File: src/rtl/mem_port_arbiter_pkg.sv
// Shared encodings for the instruction/data memory port arbiter: access sizes,
// requester ids, FSM states and small alignment/masking helpers.
package mem_port_arbiter_pkg;

    localparam logic [1:0] MEM_BYTE  = 2'd0;
    localparam logic [1:0] MEM_HALF  = 2'd1;
    localparam logic [1:0] MEM_WORD  = 2'd2;
    localparam logic [1:0] MEM_DWORD = 2'd3;

    localparam logic [1:0] RAM_NOWRITE = 2'd3;

    localparam logic REQ_IF = 1'b0;
    localparam logic REQ_D  = 1'b1;

    typedef enum logic [1:0] {
        ST_IDLE  = 2'd0,
        ST_BEAT0 = 2'd1,
        ST_BEAT1 = 2'd2,
        ST_DONE  = 2'd3
    } arb_state_e;

    function automatic logic is_misaligned(input logic [1:0] size, input logic [2:0] addr_lo);
        logic bad;
        case (size)
            MEM_HALF:  bad = addr_lo[0];
            MEM_WORD:  bad = |addr_lo[1:0];
            MEM_DWORD: bad = |addr_lo;
            default:   bad = 1'b0;
        endcase
        return bad;
    endfunction

    // A doubleword beat keeps all 32 bits, exactly like a word.
    function automatic logic [31:0] mask_read(input logic [1:0] size, input logic [31:0] data);
        logic [31:0] masked;
        case (size)
            MEM_BYTE: masked = {24'b0, data[7:0]};
            MEM_HALF: masked = {16'b0, data[15:0]};
            default:  masked = data;
        endcase
        return masked;
    endfunction

endpackage

File: src/rtl/rr_arbiter2.sv
// Two-way round-robin grant: on a tie the favoured requester wins, and every
// accepted grant hands the preference to the other side.
module rr_arbiter2
    import mem_port_arbiter_pkg::*;
#(
    parameter bit FETCH_FIRST = 1'b1
) (
    input  logic       clk,
    input  logic       reset,
    input  logic [1:0] req,
    input  logic       advance,
    output logic [1:0] gnt
);

    logic prio_q, prio_d;

    always_comb begin
        gnt    = req;
        prio_d = prio_q;
        if (req == 2'b11) begin
            gnt = (prio_q == REQ_D) ? 2'b10 : 2'b01;
        end
        if (advance && (|gnt)) begin
            prio_d = gnt[REQ_IF] ? REQ_D : REQ_IF;
        end
    end

    always_ff @(posedge clk or negedge reset) begin
        if (!reset) begin
            prio_q <= FETCH_FIRST ? REQ_IF : REQ_D;
        end else begin
            prio_q <= prio_d;
        end
    end

endmodule

File: src/rtl/mem_port_arbiter.sv
// Shares the single-ported RAM between instruction fetch and load/store,
// splitting doubleword accesses into two 32-bit beats and acking the owner.
module mem_port_arbiter
    import mem_port_arbiter_pkg::*;
#(
    parameter int unsigned ADDR_W      = 32,
    parameter bit          FETCH_FIRST = 1'b1
) (
    input  logic              clk,
    input  logic              reset,
    input  logic              if_req,
    input  logic [ADDR_W-1:0] if_addr,
    output logic              if_ack,
    output logic [31:0]       if_rdata,
    input  logic              d_req,
    input  logic              d_we,
    input  logic [1:0]        d_size,
    input  logic [ADDR_W-1:0] d_addr,
    input  logic [63:0]       d_wdata,
    output logic              d_ack,
    output logic [63:0]       d_rdata,
    output logic              d_err,
    output logic [31:0]       ram_addr,
    output logic [31:0]       ram_data_i,
    output logic [1:0]        ram_mem_size,
    input  logic [31:0]       ram_data_o
);

    arb_state_e        state_q, state_d;
    logic              owner_q, owner_d;
    logic [ADDR_W-1:0] addr_q, addr_d;
    logic [1:0]        size_q, size_d;
    logic              we_q, we_d;
    logic [63:0]       wdata_q, wdata_d;
    logic [63:0]       rdata_q, rdata_d;
    logic              err_q, err_d;

    logic [1:0] gnt;
    logic       advance;

    rr_arbiter2 #(
        .FETCH_FIRST(FETCH_FIRST)
    ) u_rr (
        .clk    (clk),
        .reset  (reset),
        .req    ({d_req, if_req}),
        .advance(advance),
        .gnt    (gnt)
    );

    // The RAM only ever sees a write size during a beat; IDLE and DONE park it
    // at RAM_NOWRITE so an abandoned or misaligned access cannot corrupt memory.
    always_comb begin
        state_d      = state_q;
        owner_d      = owner_q;
        addr_d       = addr_q;
        size_d       = size_q;
        we_d         = we_q;
        wdata_d      = wdata_q;
        rdata_d      = rdata_q;
        err_d        = err_q;
        advance      = 1'b0;
        ram_addr     = '0;
        ram_data_i   = '0;
        ram_mem_size = RAM_NOWRITE;
        if_ack       = 1'b0;
        d_ack        = 1'b0;

        case (state_q)
            ST_IDLE: begin
                if (|gnt) begin
                    advance = 1'b1;
                    err_d   = 1'b0;
                    rdata_d = '0;
                    if (gnt[REQ_IF]) begin
                        owner_d = REQ_IF;
                        addr_d  = if_addr;
                        size_d  = MEM_WORD;
                        we_d    = 1'b0;
                        wdata_d = '0;
                        state_d = ST_BEAT0;
                    end else begin
                        owner_d = REQ_D;
                        addr_d  = d_addr;
                        size_d  = d_size;
                        we_d    = d_we;
                        wdata_d = d_wdata;
                        if (is_misaligned(d_size, d_addr[2:0])) begin
                            err_d   = 1'b1;
                            state_d = ST_DONE;
                        end else begin
                            state_d = ST_BEAT0;
                        end
                    end
                end
            end
            ST_BEAT0: begin
                ram_addr   = 32'(addr_q);
                ram_data_i = wdata_q[31:0];
                if (we_q) begin
                    ram_mem_size = (size_q == MEM_DWORD) ? MEM_WORD : size_q;
                end
                rdata_d = {32'b0, mask_read(size_q, ram_data_o)};
                state_d = (size_q == MEM_DWORD) ? ST_BEAT1 : ST_DONE;
            end
            ST_BEAT1: begin
                ram_addr   = 32'(addr_q) + 32'd4;
                ram_data_i = wdata_q[63:32];
                if (we_q) begin
                    ram_mem_size = MEM_WORD;
                end
                rdata_d[63:32] = ram_data_o;
                state_d        = ST_DONE;
            end
            ST_DONE: begin
                if_ack  = (owner_q == REQ_IF);
                d_ack   = (owner_q == REQ_D);
                state_d = ST_IDLE;
            end
            default: state_d = ST_IDLE;
        endcase
    end

    always_ff @(posedge clk or negedge reset) begin
        if (!reset) begin
            state_q <= ST_IDLE;
            owner_q <= REQ_IF;
            addr_q  <= '0;
            size_q  <= MEM_BYTE;
            we_q    <= 1'b0;
            wdata_q <= '0;
            rdata_q <= '0;
            err_q   <= 1'b0;
        end else begin
            state_q <= state_d;
            owner_q <= owner_d;
            addr_q  <= addr_d;
            size_q  <= size_d;
            we_q    <= we_d;
            wdata_q <= wdata_d;
            rdata_q <= rdata_d;
            err_q   <= err_d;
        end
    end

    assign if_rdata = rdata_q[31:0];
    assign d_rdata  = we_q ? 64'b0 : rdata_q;
    assign d_err    = err_q;

endmodule

File: config.mk
export PLATFORM = asap7
export DESIGN_NAME = mem_port_arbiter
export DESIGN_NICKNAME = d
export VERILOG_FILES = /design/src/rtl/mem_port_arbiter_pkg.sv /design/src/rtl/rr_arbiter2.sv /design/src/rtl/mem_port_arbiter.sv
export SDC_FILE = /design/constraint.sdc
export NUM_CORES = 1
export LEC_CHECK = 0
export BUFFER_PORTS_ARGS = -buffer_cell BUFx2_ASAP7_75t_R
export CORE_MARGIN = 1.2
export CORE_UTILIZATION = 53
export CORNER = WC
export CTS_CLUSTER_DIAMETER = 5
export DETAILED_ROUTE_END_ITERATION = 8
export GPL_TIMING_DRIVEN = 0
export PLACE_DENSITY = 0.87
export SLEW_MARGIN = 40
export SYNTH_ARGS = -nofsm -noshare
export SYNTH_HDL_FRONTEND = slang
export SYNTH_HIERARCHICAL = 1
export SYNTH_MINIMUM_KEEP_SIZE = 0
export SYNTH_SLANG_ARGS = --single-unit
export TNS_END_PERCENT = 30
File: constraint.sdc
# times in ps, capacitances in fF
create_clock -name clk -period 647 [get_ports clk]
set_input_delay 129.4 -clock clk [delete_from_list [all_inputs] [get_ports clk]]
set_output_delay 129.4 -clock clk [all_outputs]
set_load 1 [all_outputs]
==> run summary, run 1 <==
Status: complete, but fails checks
Failing checks: setup timing
Crit path DAT: 591 ps
PortBufs: 331
Most common cell in the synthesized netlist: INVx1
Final worst clock skew: 8.05 ps
Commonest cells post-synth: INVx1 (173), DFFASRHQNx1 (168), BUFx2 (145)
# fillers: 1274
Synth Flop Type: DFFASRHQNx1
Reg2reg start: u_rr/prio_q
Fmax: 1390 MHz
CTS Buffer Depth: 2
Detailed Place HPWL: 2910 um
Min setup slack post-route: -73.9 ps
Design area: 187 sq um
CTS clk-pin slew, worst paths: 29 ps
Clock sinks: 168
Worst EP required: 518 ps
Die width: 18.6 um
Finished Core Util: 72.9%
Ant. Diodes: 0
Core area: 256 sq um
Cell Area, Synth: 138 sq um
Row count: 59
Max Cap Violations: 0
Sequential area share after synthesis: 46.0%
Cell Pwr Density: 8230 nW/um^2
Netlist cell types: 27
Final period utilization: 111%
Crit end category: output pin
Hold Vio Cnt, Final: 0
Layout cell share with drive strength beyond 1: 43.9%
First DRT Iteration DRCs: 255
Reg2Reg Setup Slack: 160 ps
Placed Area: 175 sq um
Slew Limit Headroom: 70.0%
Starting Density: 54.0%
HP Class: in -> async
Leakage: 1990 nW
# setup viols final: 23
H-tree Lvls: 4
TritonCTS clock tree: built
Synth Instances: 1047
Min cycle time layout: 721 ps
Wire per inst: 2.18 um
FF-to-FF End: addr_q[9]
Cell taking the most area after synthesis: DFFASRHQNx1
Worst Tran Pin Value: 96.0 ps
Synth warn: 33
Die ar.: 345 sq um
Clock buffer count from CTS: 17
Post-synth top area share: 46.0%
Mean Syn Cell Area: 0.132 sq um
Drt pass-1 iters: 4
Area growth, synth to finish: 34.9%
Final nets: 1779
GRT Util Overall: 12.8%
Slew Viols, Final: 0
Setup Total Neg Slack: -944 ps
Chip Height: 18.6 um
Clock latency on the worst-skew pair: 126 ps
Reg2reg path depth: 7
DRC Markers: 0
Synthesized flop and latch total: 168
Total power: 1.54 mW
Grt total ovfl: 0
GP Congestion: 0.577
CP Class: reg -> out
Vias: 11900
CP max FO: 6
Vias in the first global route: 11000
Routed Antenna Nets: 0
VDD IR max: 3.82 mV
Synth async-reset ratio: 100%
Vias per cell: 6.83
Startpoint Class: flip-flop
First-pass GRT wire length: 5670 um
Total I/O pin count: 332
Pin count of the biggest net entering global routing: 48
Ranking of synthesized cells by area: DFFASRHQNx1 (46%), BUFx2 (7.6%), AO21x1 (5.9%)
RSZ-0062 raised after global routing: true
Root buffer cell: BUFx4
Final WL: 3790 um
-- kinds of logic after synthesis --
logic type	Yosys count	share of synthesized area (%)
other cells	2	0.0632
xor+xnor	16	1.87
buf+inv	323	13.5
simple gates	272	17.6
compound gates	266	20.9
flops	168	46.0
-- power by group --
group | switching [mW] | leakage (nW) | internal [mW] | total, mW
clock | 0.114 | 107 | 0.103 | 0.217
combinational | 0.426 | 1510 | 0.447 | 0.875
sequential | 0.0485 | 376 | 0.396 | 0.445
-- state kept, by name, indices dropped and copies added (netlist names) --
signal,cells
rdata_q,64
wdata_q,64
addr_q,32
size_q,2
state_q,2
d_err,1
owner_q,1
u_rr/prio_q,1
we_q,1
-- worst max-delay path, stage by stage, from the launching register on --
cell and delay (ps):
DFFASRHQNx1 100, OR4x1 79, OR5x1 95, OR5x1 82, XOR2x2 55, AND2x4 29, BUFx6f 22
-- layer usage --
| layer | wire [um] | vias up | part of all wire, % | track usage (%) |
|---|---|---|---|---|
| M5 | 225 | 2 | 5.9 | 4.93 |
| M4 | 562 | 202 | 15 | 4.75 |
| M6 | 0 | 0 | 0 | 0 |
| M3 | 1790 | 1052 | 47 | 25.2 |
| M1 | - | 4378 | - | - |
| M7 | 0 | - | 0 | 0 |
| M2 | 1220 | 6269 | 32 | 28.4 |
-- placed cells by master, fill, tap and decap left out, types with 39 or more instances in the layout --
cell / n
BUFx2: 476
AO32x1: 41
TIEHIx1: 168
AND2x2: 82
INVx1: 172
BUFx3: 39
DFFASRHQNx1: 168
AND3x1: 87
AO21x1: 93
AO22x1: 40
-- worst max path at each step --
stage,slack [ps],startpoint,depth (start not counted),to
floorplan,78,addr_q[3],6,ram_addr[23]
global placement,-7,reset,1,wdata_q[16]
detailed placement,7,state_q[1],7,ram_addr[25]
CTS,-87,addr_q[2],8,ram_addr[18]
global route,-88,addr_q[15],6,ram_addr[27]
finish,-74,addr_q[16],6,ram_addr[27]
-- stage by stage --
stage	instances	hold slack (ps)	worst slack, ps
4_1_cts	1729	18.5	-86.8
3_3_place_gp	1662	87.1	-7.19
2_1_floorplan	1213	83.9	78.0
3_5_place_dp	1666	87.9	7.11
5_1_grt	1743	16.0	-87.9
6_report	1743	21.8	-73.9
-- layout make-up --
cell class	count	area (sq um)	share of cell area [%]
buffer	145	10.8	5.80
clock buffer	17	3.37	1.80
sequential	168	63.7	34.1
clock inverter	15	4.01	2.15
timing repair buffer	385	30.2	16.2
tie	168	7.35	3.93
inverter	173	7.60	4.06
multi-input combinational	554	56.3	30.1
tap	118	3.44	1.84
-- repair_timing --
| item | 4_1_cts | 5_1_grt |
|---|---|---|
| setup endpoints to repair | 64 | 49 |
| setup buffers | 30 | 19 |
| hold buffers | 1 | 0 |
| pin swaps | 26 | 31 |
| resized for setup | 49 | 12 |
| hold endpoints to repair | 10 | 0 |
(Power assumes the default switching activity.)
==> run 2, diff against run 1 <==
MAX_ROUTING_LAYER = M5   (was unset)
SKIP_LAST_GASP = 1   (was unset)
==> run 2 against run 1 <==
Against the previous run: the flow still finishes with violations (setup timing); sequential power is essentially flat; final area about the same; sequential cell count stayed put; register-to-register slack gained 7 ps; final cell count unchanged; clock power about the same; setup slack better by 4.5 ps; sequential share of layout area about the same; critical path depth rose by 1; via count shrank 1.3%; core utilization is 0.062 points lower; global-route usage grew 3.9 points; largest cell class unchanged.
==> run summary, run 2 (synthesis gave the netlist of run 1 again) <==
DRC Markers: 0 (unchanged)
Die ar.: 345 sq um (unchanged)
CTS clk-pin slew, worst paths: 29 ps (about the same)
Wire per inst: 2.15 um (-1.2%)
M2 usage: 29.0% (+0.64 points)
Die width: 18.6 um (unchanged)
Fmax: 1400 MHz (+0.63%)
Layout cell share with drive strength beyond 1: 43.9% (unchanged)
Area growth, synth to finish: 34.8% (about the same)
Setup Total Neg Slack: -1050 ps (-106 ps)
Row count: 59 (unchanged)
Detailed Place HPWL: 2910 um (unchanged)
Core area: 256 sq um (unchanged)
PortBufs: 331 (unchanged)
Root buffer cell: BUFx4
Worst EP required: 518 ps (about the same)
Crit path DAT: 587 ps (-5 ps)
VDD IR max: 3.80 mV (-0.38%)
Pin count of the biggest net entering global routing: 48 (unchanged)
Grt total ovfl: 0 (unchanged)
Vias per cell: 6.74 (-1.3%)
TritonCTS clock tree: built
Min setup slack post-route: -69.4 ps (+4.51 ps)
CP Class: reg -> out
Final period utilization: 111% (-0.70 points)
First-pass GRT wire length: 5650 um (-0.39%)
Worst hold slack: 21.6 ps (-0.160 ps)
Biggest regs: rdata_q (64), wdata_q (64), addr_q (32)
Crit end category: output pin
Cell Pwr Density: 8200 nW/um^2 (-0.31%)
M3 Usage GRT: 25.2% (-0.078 points)
DP Worst Slack: 7.04 ps (-0.0764 ps)
Worst Tran Pin Value: 95.5 ps (-0.405 ps)
Total power: 1.53 mW (-0.39%)
Leakage: 1990 nW (-0.36%)
Vias: 11800 (-1.3%)
Total I/O pin count: 332 (unchanged)
Clock sinks: 168 (unchanged)
GRT Util Overall: 16.7% (+3.9 points)
M4 usage: 4.08% (-0.68 points)
Ant. Diodes: 0 (unchanged)
Chip Height: 18.6 um (unchanged)
Min cycle time layout: 716 ps (-4.51 ps)
Placed Area: 175 sq um (unchanged)
RSZ-0062 raised after global routing: true
Startpoint Class: flip-flop
Final WL: 3750 um (-1.2%)
Status: complete, but fails checks
Failing checks: setup timing
Slew Limit Headroom: 70.1% (+0.13 points)
Final worst clock skew: 7.67 ps (-0.382 ps)
Commonest non-fill, non-tap cell in the layout: BUFx2
Routed Antenna Nets: 0 (unchanged)
Hold Vio Cnt, Final: 0 (unchanged)
Top Usage Layer GRT: M2
Starting Density: 54.0% (unchanged)
Final nets: 1779 (unchanged)
First DRT Iteration DRCs: 265 (+3.9%)
Clock latency on the worst-skew pair: 126 ps (about the same)
Commonest non-fill, non-tap cells in the layout: BUFx2 (486), INVx1 (172), DFFASRHQNx1 (168), TIEHIx1 (168), AO21x1 (93)
CTS Buffer Depth: 2 (unchanged)
# setup viols final: 29 (+26%)
Drt pass-1 iters: 4 (unchanged)
Max Cap Violations: 0 (unchanged)
Clock buffer count from CTS: 17 (unchanged)
Design area: 187 sq um (about the same)
HP Class: in -> async
H-tree Lvls: 4 (unchanged)
GP Congestion: 0.647 (+12%)
CP max FO: 5 (-1)
Vias in the first global route: 11000 (-0.27%)
Slew Viols, Final: 0 (unchanged)
Reg2reg path depth: 7 (unchanged)
run 2: changes by cell type in the layout (fill, tap and decap cells not counted):
cell,before,now
INVx3,2,1
BUFx2,476,486
BUFx3,39,28
AND2x2,82,83
BUFx6f,8,9
AND2x4,5,4
INVx2,0,1
run 2: routing by layer:
layer / wire length [um] / share of wire [%]
M7: 0 / 0
M6: 0 / 0
M5: 221 / 5.9
M4: 523 / 14
M3: 1760 / 47
M2: 1250 / 33
run 2: timing repair:
action,in CTS,in global routing
endpoints found under the setup margin,64,57
pin swaps,23,26
endpoints found under the hold margin,10,0
setup buffers,30,19
hold buffers,1,0
gates resized for setup,25,24
run 2: worst paths after layout:
kind / startpoint / to / slack, ps
worst max-delay path: addr_q[18] / ram_addr[30] / -69
worst min-delay path: reset / rdata_q[9] / 22
worst max register to register: u_rr/prio_q / addr_q[9] / 168
worst min register to register: addr_q[31] / addr_q[31] / 86
max in group asynchronous: reset / wdata_q[32] / 423
min in group clk: ram_data_o[8] / rdata_q[8] / 31
run 2: final cells by class:
cell class | count | area (sq um)
clock inverter | 15 | 4.01
multi-input combinational | 554 | 56.3
timing repair buffer | 385 | 30.2
inverter | 173 | 7.58
tie | 168 | 7.35
clock buffer | 17 | 3.37
sequential | 168 | 63.7
buffer | 145 | 10.8
tap | 118 | 3.44
fill | 1275 | 69.6
run 2: metrics by stage:
stage / cells / utilization, %
3_3_place_gp: 1662 / 67.6
3_5_place_dp: 1666 / 68.2
4_1_cts: 1729 / 72.3
6_report: 1743 / 72.8
2_1_floorplan: 1213 / -
5_1_grt: 1743 / 72.8
run 2: critical path, stage by stage (launching register included):
cell and delay, ps:
DFFASRHQNx1 96, OR4x1 76, BUFx6f 36, OR5x1 81, OR4x1 67, XOR2x2 52
AND2x4 28, BUFx6f 22
run 2: power breakdown:
part	total [mW]	switching (mW)	leakage [nW]	internal, mW
registers	0.445	0.0487	376	0.396
clock network	0.217	0.114	107	0.103
logic	0.869	0.423	1500	0.445
==> run 3, diff against run 2 <==
CORE_UTILIZATION = 50   (was 53)
PLACE_DENSITY = 0.83   (was 0.87)
==> run 3 against run 2 <==
Against the previous run: the flow still finishes with violations (setup timing); via count increased by 0.27%; sequential cell count is the same; clock skew is 0.28 ps higher; first-iteration DRC count grew 11%; critical path type unchanged; non-clock buffer count grew 3; power is 0.23% lower.
==> run summary, run 3 (synthesis gave the netlist of run 1 again) <==
Status: complete, but fails checks
Failing checks: setup timing
Post-Layout Cell Count: 1750 (+0.40%)
Layout cell share with drive strength beyond 1: 44.0% (+0.10 points)
First-pass GRT wire length: 5720 um (+1.2%)
Total I/O pin count: 332 (unchanged)
Total power: 1.53 mW (-0.23%)
VDD IR max: 4.24 mV (+11%)
Reg2reg start: u_rr/prio_q
CP max FO: 8 (+3)
Clock buffer count from CTS: 17 (unchanged)
Crit path DAT: 589 ps (+2 ps)
Pin count of the biggest net entering global routing: 45 (-6.3%)
Chip Height: 19.0 um (+2.6%)
Commonest non-fill, non-tap cells in the layout: BUFx2 (489), INVx1 (172), DFFASRHQNx1 (168), TIEHIx1 (168), AO21x1 (93)
Fmax: 1390 MHz (-0.26%)
Crit end category: output pin
Min cycle time layout: 718 ps (+1.84 ps)
Die width: 19.0 um (+2.6%)
Final period utilization: 111% (+0.29 points)
Worst path slowest cell: DFFASRHQNx1
M3 Usage GRT: 24.8% (-0.35 points)
Die ar.: 363 sq um (+5.2%)
Slew Viols, Final: 0 (unchanged)
GP Congestion: 0.658 (+1.8%)
H-tree Lvls: 4 (unchanged)
Max Cap Violations: 0 (unchanged)
Min setup slack post-route: -71.2 ps (-1.84 ps)
Worst Tran Pin Value: 93.4 ps (-2.19 ps)
Biggest regs: rdata_q (64), wdata_q (64), addr_q (32)
M4 usage: 3.92% (-0.16 points)
First DRT Iteration DRCs: 293 (+11%)
Ant. Diodes: 0 (unchanged)
CP Class: reg -> out
Slew Limit Headroom: 70.8% (+0.68 points)
Top Usage Layer GRT: M2
Vias: 11800 (+0.27%)
Critical path's top delay family: simple AND/OR/NAND/NOR gates
Multi-input gate area: 56.2 sq um (-0.10%)
Clock latency on the worst-skew pair: 125 ps (about the same)
DP Worst Slack: -1.64 ps (-8.67 ps)
Core area: 273 sq um (+6.5%)
Most common cell on crit path: BUFx3
M2 usage: 28.0% (-1.1 points)
Crit path buffers/inverters: 2 (unchanged)
HP Class: in -> async
Drt pass-1 iters: 4 (unchanged)
# placed instances: 1670 (+0.24%)
TritonCTS clock tree: built
CP Cell Sequence: OR4x2, BUFx3, OR4x1, OR3x1, XOR2x2, AND2x2, BUFx3
Commonest non-fill, non-tap cell in the layout: BUFx2
Startpoint Class: flip-flop
FF-to-FF End: wdata_q[44]
Routed Antenna Nets: 0 (unchanged)
Clock sinks: 168 (unchanged)
Finished Core Util: 68.3% (-4.5 points)
Worst EP required: 518 ps (about the same)
Final nets: 1782 (+0.17%)
RSZ-0062 raised after global routing: true
Grt total ovfl: 0 (unchanged)
Stages on the worst setup path: 7 (unchanged)
# fillers: 1472 (+15%)
Final worst clock skew: 7.95 ps (+0.282 ps)
# setup viols final: 26 (-10%)
Detailed Place HPWL: 2970 um (+2.1%)
GRT Util Overall: 16.1% (-0.56 points)
Starting Density: 50.7% (-3.3 points)
Reg2reg path depth: 6 (-1)
DRC Markers: 0 (unchanged)
Final WL: 3790 um (+1.1%)
Leakage: 1980 nW (-0.29%)
Root buffer cell: BUFx4
Reg2Reg Setup Slack: 169 ps (about the same)
Vias in the first global route: 10900 (-0.082%)
Area growth, synth to finish: 34.7%
Row count: 61 (+3.4%)
Critical path's largest stage delay: 101 ps (+6 ps)
CTS clk-pin slew, worst paths: 30 ps (about the same)
Wire per inst: 2.17 um (+0.72%)
PortBufs: 331 (unchanged)
Hold Vio Cnt, Final: 0 (unchanged)
Register area: 63.7 sq um (unchanged)
Cell Pwr Density: 8190 nW/um^2 (-0.11%)
Vias per cell: 6.73 (-0.13%)
CTS Buffer Depth: 2 (unchanged)
-- run 3: metal layers --
layer	part of all wire (%)	routed length (um)
M3	48	1800
M6	0	0
M4	14	526
M7	0	0
M2	33	1260
M5	5.3	201
-- run 3: worst max path at each step --
stage	start	endpoint	slack, ps
final	addr_q[5]	ram_addr[18]	-71
after global routing	addr_q[5]	ram_addr[18]	-84
after CTS	addr_q[2]	ram_addr[18]	-83
after detailed placement	state_q[1]	ram_addr[25]	-2
after global placement	reset	addr_q[18]	-8
after floorplan	addr_q[3]	ram_addr[23]	78
-- run 3: layout make-up --
cell class              count  share of cell area, %
inverters                 173                   4.07
well taps                 122                   1.91
repair buffers            388                   16.2
clock buffers              17                   1.81
tie cells                 168                   3.94
flip-flops and latches    168                   34.2
clock inverters            15                   2.03
plain buffers             145                   5.78
multi-input cells         554                   30.1
-- run 3: stage by stage --
stage / hold WS (ps) / area [sq um] / TNS, ps
2_1_floorplan: 83.9 / 146 / 0
3_3_place_gp: 87.0 / 173 / -476
3_5_place_dp: 87.7 / 175 / -2.97
4_1_cts: 23.4 / 186 / -2177
5_1_grt: 18.1 / 186 / -1530
6_report: 23.8 / 186 / -953
-- run 3: repair_timing --
item / CTS / global route
endpoints found under the hold margin: 1 / 0
hold buffers: 1 / 0
setup buffers: 36 / 16
pin swaps: 30 / 21
setup endpoints to repair: 64 / 62
resized for setup: 29 / 19
-- run 3: where the power goes --
part / internal [mW] / switching (mW) / leakage [nW]
combinational: 0.442 / 0.421 / 1500
sequential: 0.396 / 0.0500 / 376
clock: 0.102 / 0.114 / 106
total: 0.940 / 0.586 / 1980
-- run 3: worst register-to-register path, stage delays in order, from the launching register on --
cell and delay (ps):
DFFASRHQNx1 116, OA21x2 56, INVx1 52, BUFx2 78, BUFx2 69, AND3x1 49, AO21x1 26
